==> src/rtl/pe_acc.sv <==
// pe_acc: drain stage for one PE column.
// Sums acc_len products from the registered product stream into one dot-product
// result and queues each result in a small output FIFO that is drained over a
// valid/ready handshake.
// Optional build macro PE_ACC_SAT_EN: saturating accumulation, plus a per-entry
// saturation bit exported on sat_flag.
//
// Handshake: the head entry is offered with out_vld=1 and is popped on every
// rising edge where out_vld & out_rdy. While out_vld=1 and out_rdy=0 the head
// (out_data and sat_flag) holds steady. The product input has no backpressure:
// each in_vld cycle is one product and is either consumed (in ACC) or ignored.
module pe_acc #(
  parameter int PROD_W     = 16,
  parameter int ACC_W      = 32,
  parameter int LEN_W      = 8,
  parameter int FIFO_DEPTH = 2
) (
  input  logic              clk,
  input  logic              rst,
  input  logic              start,
  input  logic [LEN_W-1:0]  acc_len,
  input  logic              in_vld,
  input  logic [PROD_W-1:0] in_data,
  output logic              out_vld,
  input  logic              out_rdy,
  output logic [ACC_W-1:0]  out_data,
  output logic              acc_busy,
  output logic              ovf_err,
`ifdef PE_ACC_SAT_EN
  output logic              sat_flag,
`endif
  output logic              dbg_state
);

  localparam int PTR_W = (FIFO_DEPTH > 1) ? $clog2(FIFO_DEPTH) : 1;
  localparam logic [LEN_W-1:0] LEN_ONE = {{(LEN_W-1){1'b0}}, 1'b1};
  localparam logic [PTR_W:0]   PTR_ONE = {{PTR_W{1'b0}}, 1'b1};

  typedef enum logic {
    S_IDLE = 1'b0,
    S_ACC  = 1'b1
  } state_t;

  state_t r_state;
  state_t w_state_nxt;

  // accumulation datapath
  logic [LEN_W-1:0] r_len;
  logic [LEN_W-1:0] r_cnt;
  logic [ACC_W-1:0] r_sum;
  logic [ACC_W-1:0] w_sum_nxt;
  logic [ACC_W-1:0] w_prod_ext;
  logic             w_start_ok;
  logic             w_beat;
  logic             w_last;

  // result FIFO
  logic [ACC_W-1:0] r_mem [FIFO_DEPTH];
  logic [PTR_W:0]   r_wr_ptr;
  logic [PTR_W:0]   r_rd_ptr;
  logic             r_ovf;
  logic             w_empty;
  logic             w_full;
  logic             w_push;
  logic             w_pop;
  logic             w_drop;

  assign w_prod_ext = {{(ACC_W-PROD_W){1'b0}}, in_data};

`ifdef PE_ACC_SAT_EN
  logic [ACC_W:0]   w_add;
  logic             r_sat;
  logic             w_sat_nxt;
  logic             r_sat_mem [FIFO_DEPTH];

  // Once the carry fires the run is pinned at all-ones for its remainder.
  always_comb begin
    w_add     = {1'b0, r_sum} + {1'b0, w_prod_ext};
    w_sat_nxt = r_sat | w_add[ACC_W];
    w_sum_nxt = w_sat_nxt ? {ACC_W{1'b1}} : w_add[ACC_W-1:0];
  end
`else
  // Plain modular sum; the carry out of the top bit is simply lost.
  always_comb begin
    w_sum_nxt = r_sum + w_prod_ext;
  end
`endif

  // State register.
  always_ff @(posedge clk or posedge rst) begin
    if (rst) begin
      r_state <= S_IDLE;
    end else begin
      r_state <= w_state_nxt;
    end
  end

  // Next-state: a zero-length start is not a run; the last beat returns to IDLE.
  always_comb begin
    w_state_nxt = r_state;
    case (r_state)
      S_IDLE: if (w_start_ok) w_state_nxt = S_ACC;
      S_ACC:  if (w_last)     w_state_nxt = S_IDLE;
      default: w_state_nxt = S_IDLE;
    endcase
  end

  // FSM-derived controls and status outputs.
  always_comb begin
    w_start_ok = (r_state == S_IDLE) && start && (acc_len != '0);
    w_beat     = (r_state == S_ACC) && in_vld;
    w_last     = w_beat && (r_cnt == (r_len - LEN_ONE));
    acc_busy   = (r_state == S_ACC);
    dbg_state  = r_state;
  end

  // Run length, beat counter and running sum; all cleared at run boundaries.
  always_ff @(posedge clk or posedge rst) begin
    if (rst) begin
      r_len <= '0;
      r_cnt <= '0;
      r_sum <= '0;
    end else if (w_start_ok) begin
      r_len <= acc_len;
      r_cnt <= '0;
      r_sum <= '0;
    end else if (w_last) begin
      r_cnt <= '0;
      r_sum <= '0;
    end else if (w_beat) begin
      r_cnt <= r_cnt + LEN_ONE;
      r_sum <= w_sum_nxt;
    end
  end

`ifdef PE_ACC_SAT_EN
  // Saturation marker for the run in progress.
  always_ff @(posedge clk or posedge rst) begin
    if (rst) begin
      r_sat <= 1'b0;
    end else if (w_start_ok || w_last) begin
      r_sat <= 1'b0;
    end else if (w_beat) begin
      r_sat <= w_sat_nxt;
    end
  end
`endif

  // FIFO flags: pointers carry one extra wrap bit to tell full from empty.
  always_comb begin
    w_empty = (r_wr_ptr == r_rd_ptr);
    w_full  = (r_wr_ptr[PTR_W] != r_rd_ptr[PTR_W]) &&
              (r_wr_ptr[PTR_W-1:0] == r_rd_ptr[PTR_W-1:0]);
    w_pop   = !w_empty && out_rdy;
    // A pop on the same edge frees the slot, so a full FIFO still accepts.
    w_push  = w_last && (!w_full || w_pop);
    w_drop  = w_last && w_full && !w_pop;
  end

  // FIFO pointers and sticky overflow flag.
  always_ff @(posedge clk or posedge rst) begin
    if (rst) begin
      r_wr_ptr <= '0;
      r_rd_ptr <= '0;
      r_ovf    <= 1'b0;
    end else begin
      if (w_push) r_wr_ptr <= r_wr_ptr + PTR_ONE;
      if (w_pop)  r_rd_ptr <= r_rd_ptr + PTR_ONE;
      if (w_drop) r_ovf    <= 1'b1;
    end
  end

  // FIFO storage; the completed result is the sum including the final product.
  always_ff @(posedge clk or posedge rst) begin
    if (rst) begin
      for (int i = 0; i < FIFO_DEPTH; i++) begin
        r_mem[i] <= '0;
`ifdef PE_ACC_SAT_EN
        r_sat_mem[i] <= 1'b0;
`endif
      end
    end else if (w_push) begin
      r_mem[r_wr_ptr[PTR_W-1:0]] <= w_sum_nxt;
`ifdef PE_ACC_SAT_EN
      r_sat_mem[r_wr_ptr[PTR_W-1:0]] <= w_sat_nxt;
`endif
    end
  end

  // Head presentation: zeros whenever nothing is queued.
  always_comb begin
    out_vld  = !w_empty;
    out_data = w_empty ? '0 : r_mem[r_rd_ptr[PTR_W-1:0]];
    ovf_err  = r_ovf;
`ifdef PE_ACC_SAT_EN
    sat_flag = !w_empty && r_sat_mem[r_rd_ptr[PTR_W-1:0]];
`endif
  end

endmodule

==> config.mk <==
export PLATFORM = asap7
export DESIGN_NAME = pe_acc
export DESIGN_NICKNAME = d
export VERILOG_FILES = /design/src/rtl/pe_acc.sv
export SDC_FILE = /design/constraint.sdc
export NUM_CORES = 1
export LEC_CHECK = 0
export ABC_CLOCK_PERIOD_IN_PS = 250
export BUFFER_PORTS_ARGS = -buffer_cell BUFx4_ASAP7_75t_R
export CAP_MARGIN = 5
export CORE_ASPECT_RATIO = 1.4
export CORE_MARGIN = 1
export CORE_UTILIZATION = 49
export CORNER = BC
export DETAILED_ROUTE_END_ITERATION = 16
export GPL_ROUTABILITY_DRIVEN = 0
export MAX_ROUTING_LAYER = M5
export PLACE_DENSITY = 0.74
export SLEW_MARGIN = 30
export SYNTH_ARGS = -nofsm -noshare
export SYNTH_HDL_FRONTEND = slang
export SYNTH_SLANG_ARGS = --single-unit
==> constraint.sdc <==
# times in ps, capacitances in fF
create_clock -name clk -period 250 [get_ports clk]
set_input_delay 0 -clock clk [delete_from_list [all_inputs] [get_ports clk]]
set_output_delay 0 -clock clk [all_outputs]
set_load 3 [all_outputs]
==> results.rst, run 1 <==
.. list-table::
   :header-rows: 1

   * - Metric
     - Value
   * - Total CTS buffers
     - 17
   * - Worst Setup Start Kind
     - register
   * - Longest individual stage delay on the worst path
     - 53 ps
   * - Cells after synthesis
     - 779
   * - Highest clock rate
     - 3750 MHz
   * - M3 WL
     - 1.32 mm
   * - Data required, critical path
     - 297 ps
   * - Std-Cell Rows
     - 65
   * - Sequential cell area fraction in the yosys report
     - 0.406
   * - Leakage power
     - 91.1 nW
   * - Via count of the first global-routing pass
     - 7,715
   * - First-pass DRT Iterations
     - 4
   * - Count of unique library cells instantiated by Yosys
     - 43
   * - Main flop type after synthesis
     - DFFASRHQNx1_ASAP7_75t_R
   * - Area share of the leading cell type in the synthesized netlist
     - 0.406
   * - Number of vias per cell
     - 6.65
   * - Combinational group share of total power
     - 0.584
   * - Warnings from Yosys
     - 1
   * - Total routed wire length on the M2 layer
     - 779 um
   * - Clock share of power
     - 0.191
   * - Cell at the root of the clock tree
     - BUFx4_ASAP7_75t_R
   * - Final Worst Setup Slack
     - -16.3 ps
   * - Die Outline Area
     - 289 um^2
   * - Number of DRC markers after the initial detailed-route iteration
     - 174
   * - Antenna Violating Nets Remaining
     - 0
   * - Routed Wire Length
     - 2.36 mm
   * - Number of synthesized register bits
     - 118
   * - First-pass GRT wire length
     - 3.82 mm
   * - Part of the power in registers
     - 0.224
   * - Violations in the final reports
     - negative setup slack
   * - Arr. time, crit path
     - 313 ps
   * - Max clock buf depth
     - 2
   * - Vias
     - 8,152
   * - Multi-input logic area
     - 61.0 um^2
   * - Area used by sequential logic in the layout
     - 44.7 um^2
   * - Post-layout net count
     - 1,112
   * - Clock tree from TritonCTS
     - done
   * - Post-route clock skew
     - 3.42 ps
   * - Effective utilization at floorplan
     - 0.496
   * - Number of inserted diodes
     - 0
   * - Floorplan Core Area
     - 222 um^2
   * - Layout cell share with drive strength beyond 1
     - 0.478
   * - Result of the run
     - complete, but fails checks
   * - Clock input transition at the sequential cells of the worst setup and hold paths
     - 12 ps
   * - Final-report setup violation count
     - 84
   * - Slew Viols, Final
     - 0
   * - Number of fillers in the final layout
     - 1,129
   * - Largest cells by area after synthesis
     - DFFASRHQNx1_ASAP7_75t_R, NAND2x1_ASAP7_75t_R, OA21x2_ASAP7_75t_R, XNOR2x2_ASAP7_75t_R, OA211x2_ASAP7_75t_R
   * - Setup crit end kind
     - register
   * - Cell Pwr Density
     - 30,700 nW/um^2
   * - IO Count
     - 65
   * - Wire length per cell after detailed routing
     - 1.92 um
   * - Clock H-tree levels
     - 4
   * - Switching pwr
     - 0.00164 W
   * - CP cell instances
     - BUFx3, AND5x1, AO221x1, AND3x1, NAND3x1, OR3x2, BUFx6f, NAND2x2, OA21x2
   * - Largest net degree at the start of global routing
     - 60
   * - Mean instance size in the synthesized netlist
     - 0.141 um^2
   * - Floorplan die width
     - 14.7 um
   * - Share of the clock period used by the worst path
     - 1.07
   * - Die height
     - 19.7 um
   * - # clock sinks
     - 118
   * - Proportion of total power due to net switching
     - 0.371
   * - Total Negative Setup Slacks
     - -915 ps
   * - Syn-to-layout area delta
     - 30.8%
   * - Clock latency of the later-clocked register in the worst-skew pair
     - 62 ps
   * - Hold Violations, Final
     - 0
   * - Grt total ovfl
     - 0
   * - Worst slew slack as a fraction of its limit
     - 0.610
   * - Detailed placer's ending HPWL
     - 1.69 mm
   * - Int Pwr
     - 0.00278 W
   * - Share of flip-flops with an asynchronous set or reset after synthesis
     - 1.00
   * - Buffers on Ports
     - 64
   * - Detailed-route DRC error count
     - 0
   * - Highest fanout seen on the critical path
     - 8
   * - MaxCap Viol Count
     - 0
   * - Slowest stage cell on the critical path
     - DFFASRHQNx1_ASAP7_75t_R
   * - Final non-filler cell total
     - 1,225
   * - Cell area after synthesis
     - 110 um^2
   * - Critical path class
     - reg -> reg
   * - Tmin final
     - 266 ps
   * - Top layer in use
     - M5
   * - Largest delay share family, worst path
     - simple AND/OR/NAND/NOR gates
   * - Buffering stage count on the worst path with inverters included
     - 2
   * - Placed instance count
     - 1,116
   * - Slew at the pin with the worst max-slew slack
     - 125 ps
   * - Hold crit path type
     - in -> async
   * - M4 wire length
     - 185 um
   * - Total global-route track usage
     - 0.136
   * - Cell accounting for the most synthesized area
     - DFFASRHQNx1_ASAP7_75t_R
   * - Maximum VDD drop
     - 7.25 mV
   * - RSZ-0062 raised after global routing
     - yes
-- synth_stat cells, drive strengths merged, types with 3 or more instances --
cell type	number
OAI21	18
OR4	8
INV	80
AO21	33
AO22	9
AND4	6
BUF	43
OA21	73
XOR2	20
NOR2	14
OA211	36
AO221	5
NAND2	112
AOI22	4
AO32	23
DFFASRHQN	118
XNOR2	45
NOR3	3
OR3	18
OR2	20
AND3	28
AOI21	6
AND2	38
OR5	4
-- final timing paths --
kind	startpoint	to	slack, ps	cells after the start
setup / recovery	r_len[0]	r_mem[0]	-16	9
hold reg to reg	r_mem[15]	r_mem[15]	38	1
hold / removal	rst	r_sum[5]	1	6
setup reg to reg	r_len[0]	r_mem[0]	-16	9
min in group clk	in_vld	r_sum[11]	4	5
max in group asynchronous	rst	r_mem[62]	201	6
-- layer usage --
layer / track usage / vias up
M1: - / 3139
M4: 0.0249 / 62
M6: - / 0
M3: 0.237 / 396
M2: 0.212 / 4555
M7: - / -
M5: 0.0305 / 0
-- cell usage in the layout (no fill, tap or decap), types with 4 or more instances in the layout --
master                   synthesis  final
AND2x4_ASAP7_75t_R               0     10
OA211x2_ASAP7_75t_R             36     36
DFFASRHQNx1_ASAP7_75t_R        118    118
INVx1_ASAP7_75t_R               80     78
AOI21x1_ASAP7_75t_R              6      6
BUFx4_ASAP7_75t_R                0     65
BUFx10_ASAP7_75t_R               0     16
AO221x1_ASAP7_75t_R              5      5
AO21x1_ASAP7_75t_R              28     26
AO21x2_ASAP7_75t_R               5      7
OR4x1_ASAP7_75t_R                8      8
AND2x2_ASAP7_75t_R              38     28
AO32x1_ASAP7_75t_R              23     23
NAND2x2_ASAP7_75t_R              0     27
NOR2x1_ASAP7_75t_R              13      9
AO22x1_ASAP7_75t_R               9      9
BUFx12f_ASAP7_75t_R              1      6
OR3x1_ASAP7_75t_R               18     17
BUFx6f_ASAP7_75t_R               3     17
OR2x2_ASAP7_75t_R               20     18
OR5x1_ASAP7_75t_R                4      4
OAI21x1_ASAP7_75t_R             18     18
XNOR2x2_ASAP7_75t_R             45     45
TIEHIx1_ASAP7_75t_R              1    118
AOI22x1_ASAP7_75t_R              4      4
BUFx2_ASAP7_75t_R               34     61
OA21x2_ASAP7_75t_R              73     74
AND3x1_ASAP7_75t_R              28     27
NAND2x1_ASAP7_75t_R            112     85
AND4x1_ASAP7_75t_R               6      6
XOR2x2_ASAP7_75t_R              19     19
BUFx3_ASAP7_75t_R                4     62
NOR2x2_ASAP7_75t_R               1      5
-- cell type report --
type,count,area share
multi-input combinational,538,0.424
clock inverter,5,0.00283
timing repair buffer,209,0.142
inverter,80,0.0245
clock buffer,27,0.0339
tie,118,0.0358
sequential,118,0.311
tap,130,0.0263
-- tightest hold or removal path: stages --
cell and delay [ps]:
BUFx2_ASAP7_75t_R 10, BUFx2_ASAP7_75t_R 12, BUFx4_ASAP7_75t_R 17, BUFx2_ASAP7_75t_R 13, INVx2_ASAP7_75t_R 9, BUFx6f_ASAP7_75t_R 23
-- metrics by stage --
step / util / power [W] / area [um^2] / hold WS [ps] / setup slack [ps]
6_report: 0.649 / 0.00442 / 144 / 1.47 / -16.3
2_1_floorplan: - / 0.00286 / 116 / 2.12 / -18.5
4_1_cts: 0.642 / 0.00440 / 142 / 0.392 / -12.7
5_1_grt: 0.649 / 0.00455 / 144 / 0.907 / -22.8
3_5_place_dp: 0.583 / 0.00342 / 129 / 21.7 / -17.2
3_3_place_gp: 0.583 / 0.00341 / 129 / 21.6 / -14.9
-- repair_timing --
item	CTS	global route
setup endpoints to repair	108	102
setup buffers	12	3
endpoints found under the hold margin	76	0
pin swaps	16	17
hold buffers	57	0
gates resized for setup	39	31
cloned	6	0
-- state kept, by name, indices dropped and copies added, names as in the netlist --
signal and count:
r_mem 64, r_sum 32, r_cnt 8, r_len 8, r_rd_ptr 2, r_wr_ptr 2
acc_busy 1, ovf_err 1
-- kinds of logic after synthesis --
kind of cell / Yosys count / synth area share
buffers and inverters: 123 / 0.0649
AOI/OAI and AO/OA: 215 / 0.219
and+or+nand+nor: 254 / 0.210
adders and majority gates: 3 / 0.00424
other: 1 / 0.000397
xor gates and xnor gates: 65 / 0.0948
DFF: 118 / 0.406
-- power by group through the flow --
stage	clock network (W)	registers, W	logic [W]
6_report	0.000844	0.000991	0.00258
5_1_grt	0.000877	0.00100	0.00268
4_1_cts	0.000853	0.000989	0.00256
3_5_place_dp	0	0.00100	0.00242
3_3_place_gp	0	0.00100	0.00241
2_1_floorplan	0	0.00101	0.00185
(Power assumes the default switching activity.)
==> run 2: changes to the inputs <==
Settings changed: PLACE_DENSITY 0.74 to 0.71.
==> results.rst, run 2 (same netlist as run 1, synthesis figures left out) <==
.. list-table::
   :header-rows: 1

   * - Metric
     - Value
   * - Floorplan Core Area
     - 222 um^2
   * - Proportion of total power due to net switching
     - 0.374
   * - Worst slew slack as a fraction of its limit
     - 0.725
   * - IO Count
     - 65
   * - Die Outline Area
     - 289 um^2
   * - Leakage power
     - 92.5 nW
   * - Area used by sequential logic in the layout
     - 44.7 um^2
   * - Maximum VDD drop
     - 7.17 mV
   * - Int Pwr
     - 0.00277 W
   * - Highest fanout seen on the critical path
     - 8
   * - Longest individual stage delay on the worst path
     - 57 ps
   * - Fin util
     - 0.653
   * - Largest net degree at the start of global routing
     - 52
   * - Critical Path Start
     - r_len[3]
   * - Share of the clock period used by the worst path
     - 1.07
   * - Final-report setup violation count
     - 88
   * - Via count of the first global-routing pass
     - 7,554
   * - Violations in the final reports
     - negative setup slack
   * - Most frequent cells in the layout
     - DFFASRHQNx1_ASAP7_75t_R, TIEHIx1_ASAP7_75t_R, INVx1_ASAP7_75t_R, OA21x2_ASAP7_75t_R, NAND2x1_ASAP7_75t_R
   * - Reg-to-Reg Start
     - r_len[3]
   * - Most flop-heavy register
     - r_mem
   * - Clock share of power
     - 0.193
   * - Floorplan die width
     - 14.7 um
   * - First-pass GRT wire length
     - 3.74 mm
   * - Hold crit path type
     - in -> reg
   * - Detailed-route DRC error count
     - 0
   * - Result of the run
     - complete, but fails checks
   * - Setup crit end kind
     - register
   * - Part of the power in registers
     - 0.227
   * - Max clock buf depth
     - 2
   * - Total CTS buffers
     - 17
   * - Clock tree from TritonCTS
     - done
   * - Combinational group share of total power
     - 0.580
   * - Data required, critical path
     - 297 ps
   * - Critical path class
     - reg -> reg
   * - Slew Viols, Final
     - 0
   * - Hold Violations, Final
     - 0
   * - Effective utilization at floorplan
     - 0.496
   * - CP cell instances
     - XOR2x1, AND5x1, AO221x1, AND3x2, NAND3x2, BUFx3, OR2x6, BUFx12f, NAND2x2, OA21x2
   * - Syn-to-layout area delta
     - 31.5%
   * - Worst Setup Start Kind
     - register
   * - Multi-input logic area
     - 61.7 um^2
   * - Layout cell share with drive strength beyond 1
     - 0.492
   * - Clock input transition at the sequential cells of the worst setup and hold paths
     - 12 ps
   * - Depth of the critical timing path with buffers and inverters included
     - 10
   * - # clock sinks
     - 118
   * - Switching pwr
     - 0.00165 W
   * - Slowest stage cell on the critical path
     - DFFASRHQNx1_ASAP7_75t_R
   * - Buffering stage count on the worst path with inverters included
     - 2
   * - Routed Wire Length
     - 2.36 mm
   * - Grt total ovfl
     - 0
   * - RSZ-0062 raised after global routing
     - yes
   * - Clock latency of the later-clocked register in the worst-skew pair
     - 63 ps
   * - Detailed placer's ending HPWL
     - 1.65 mm
   * - Biggest registers after layout
     - r_mem (64), r_sum (32)
   * - Total power
     - 0.00443 W
   * - Reg-to-reg endpoint
     - r_mem[34]
   * - Max FFs per register
     - 64
   * - Reg-to-reg slack, setup
     - -17 ps
   * - Slew at the pin with the worst max-slew slack
     - 88.0 ps
   * - Number of vias per cell
     - 6.71
   * - Tmin final
     - 267 ps
   * - Cell at the root of the clock tree
     - BUFx4_ASAP7_75t_R
   * - Std-Cell Rows
     - 65
   * - Number of inserted diodes
     - 0
   * - Post-layout net count
     - 1,112
   * - Total global-route track usage
     - 0.133
   * - Largest delay share family, worst path
     - simple AND/OR/NAND/NOR gates
   * - Buffers on Ports
     - 64
   * - Highest clock rate
     - 3750 MHz
   * - Timing endpoint of the critical path
     - r_mem[34]
   * - Final Worst Setup Slack
     - -16.9 ps
   * - Vias
     - 8,218
   * - Antenna Violating Nets Remaining
     - 0
   * - Post-route clock skew
     - 3.95 ps
   * - Arr. time, crit path
     - 314 ps
   * - Clock H-tree levels
     - 4
   * - MaxCap Viol Count
     - 0
   * - First-pass DRT Iterations
     - 4
   * - Number of DRC markers after the initial detailed-route iteration
     - 218
   * - Cell count of the worst reg-to-reg path
     - 10
   * - Number of fillers in the final layout
     - 1,153
   * - Cell Pwr Density
     - 30,600 nW/um^2
   * - Wire length per cell after detailed routing
     - 1.93 um
   * - Die height
     - 19.7 um
run 2: worst min path at each step:
stage / start / to / slack [ps] / cells after the start
final: in_vld / r_sum[11] / 3 / 5
after detailed placement: out_rdy / r_rd_ptr[0] / 22 / 3
after global routing: out_rdy / r_rd_ptr[1] / 1 / 5
after global placement: out_rdy / r_rd_ptr[0] / 22 / 3
after CTS: out_rdy / r_rd_ptr[1] / 0.4 / 5
after floorplan: out_rdy / r_rd_ptr[0] / 2 / 2
run 2: cell type report:
type                            instances  area share
Clock inverter                          8     0.00494
Multi-Input combinational cell        539       0.426
Sequential cell                       118       0.309
Timing Repair Buffer                  208       0.142
Inverter                               80      0.0244
Clock buffer                           24      0.0319
Tie cell                              118      0.0357
Tap cell                              130      0.0262
run 2: tightest hold or removal path: cells and delay by family:
family          cells  cell delay [ps]
simple gates        1                7
compound gates      1               21
buf+inv             3               48
run 2: power by group through the flow:
stage	logic, W	clock network, W	registers (W)
floorplan	0.00185	0	0.00101
global placement	0.00240	0	0.00101
detailed placement	0.00241	0	0.00101
CTS	0.00252	0.000861	0.00100
global route	0.00266	0.000885	0.00102
finish	0.00257	0.000853	0.00101
run 2: layer usage:
metal,up-vias,track usage,routed length (um)
M1,3139,-,-
M2,4617,0.219,820
M3,387,0.225,1300
M4,75,0.0223,177
M5,0,0.0289,64
M6,0,-,0
M7,-,-,0
run 2: timing repair:
item,4_1_cts,5_1_grt
pin swaps,24,16
gates cloned,8,0
setup buffers,9,4
setup endpoints to repair,120,101
hold endpoints to repair,75,2
gates resized for setup,54,25
hold buffers,56,1
run 2: metrics by stage:
step / hold WS, ps / worst slack, ps / TNS (ps) / instance area, um^2 / std cells
after floorplan: 2.12 / -18.5 / -350 / 116 / 896
final: 3.44 / -16.9 / -901 / 145 / 1225
after detailed placement: 22.1 / -15.6 / -830 / 129 / 1116
after global routing: 1.40 / -21.0 / -1473 / 145 / 1225
after CTS: 0.387 / -13.6 / -621 / 143 / 1221
after global placement: 22.3 / -15.1 / -715 / 129 / 1116
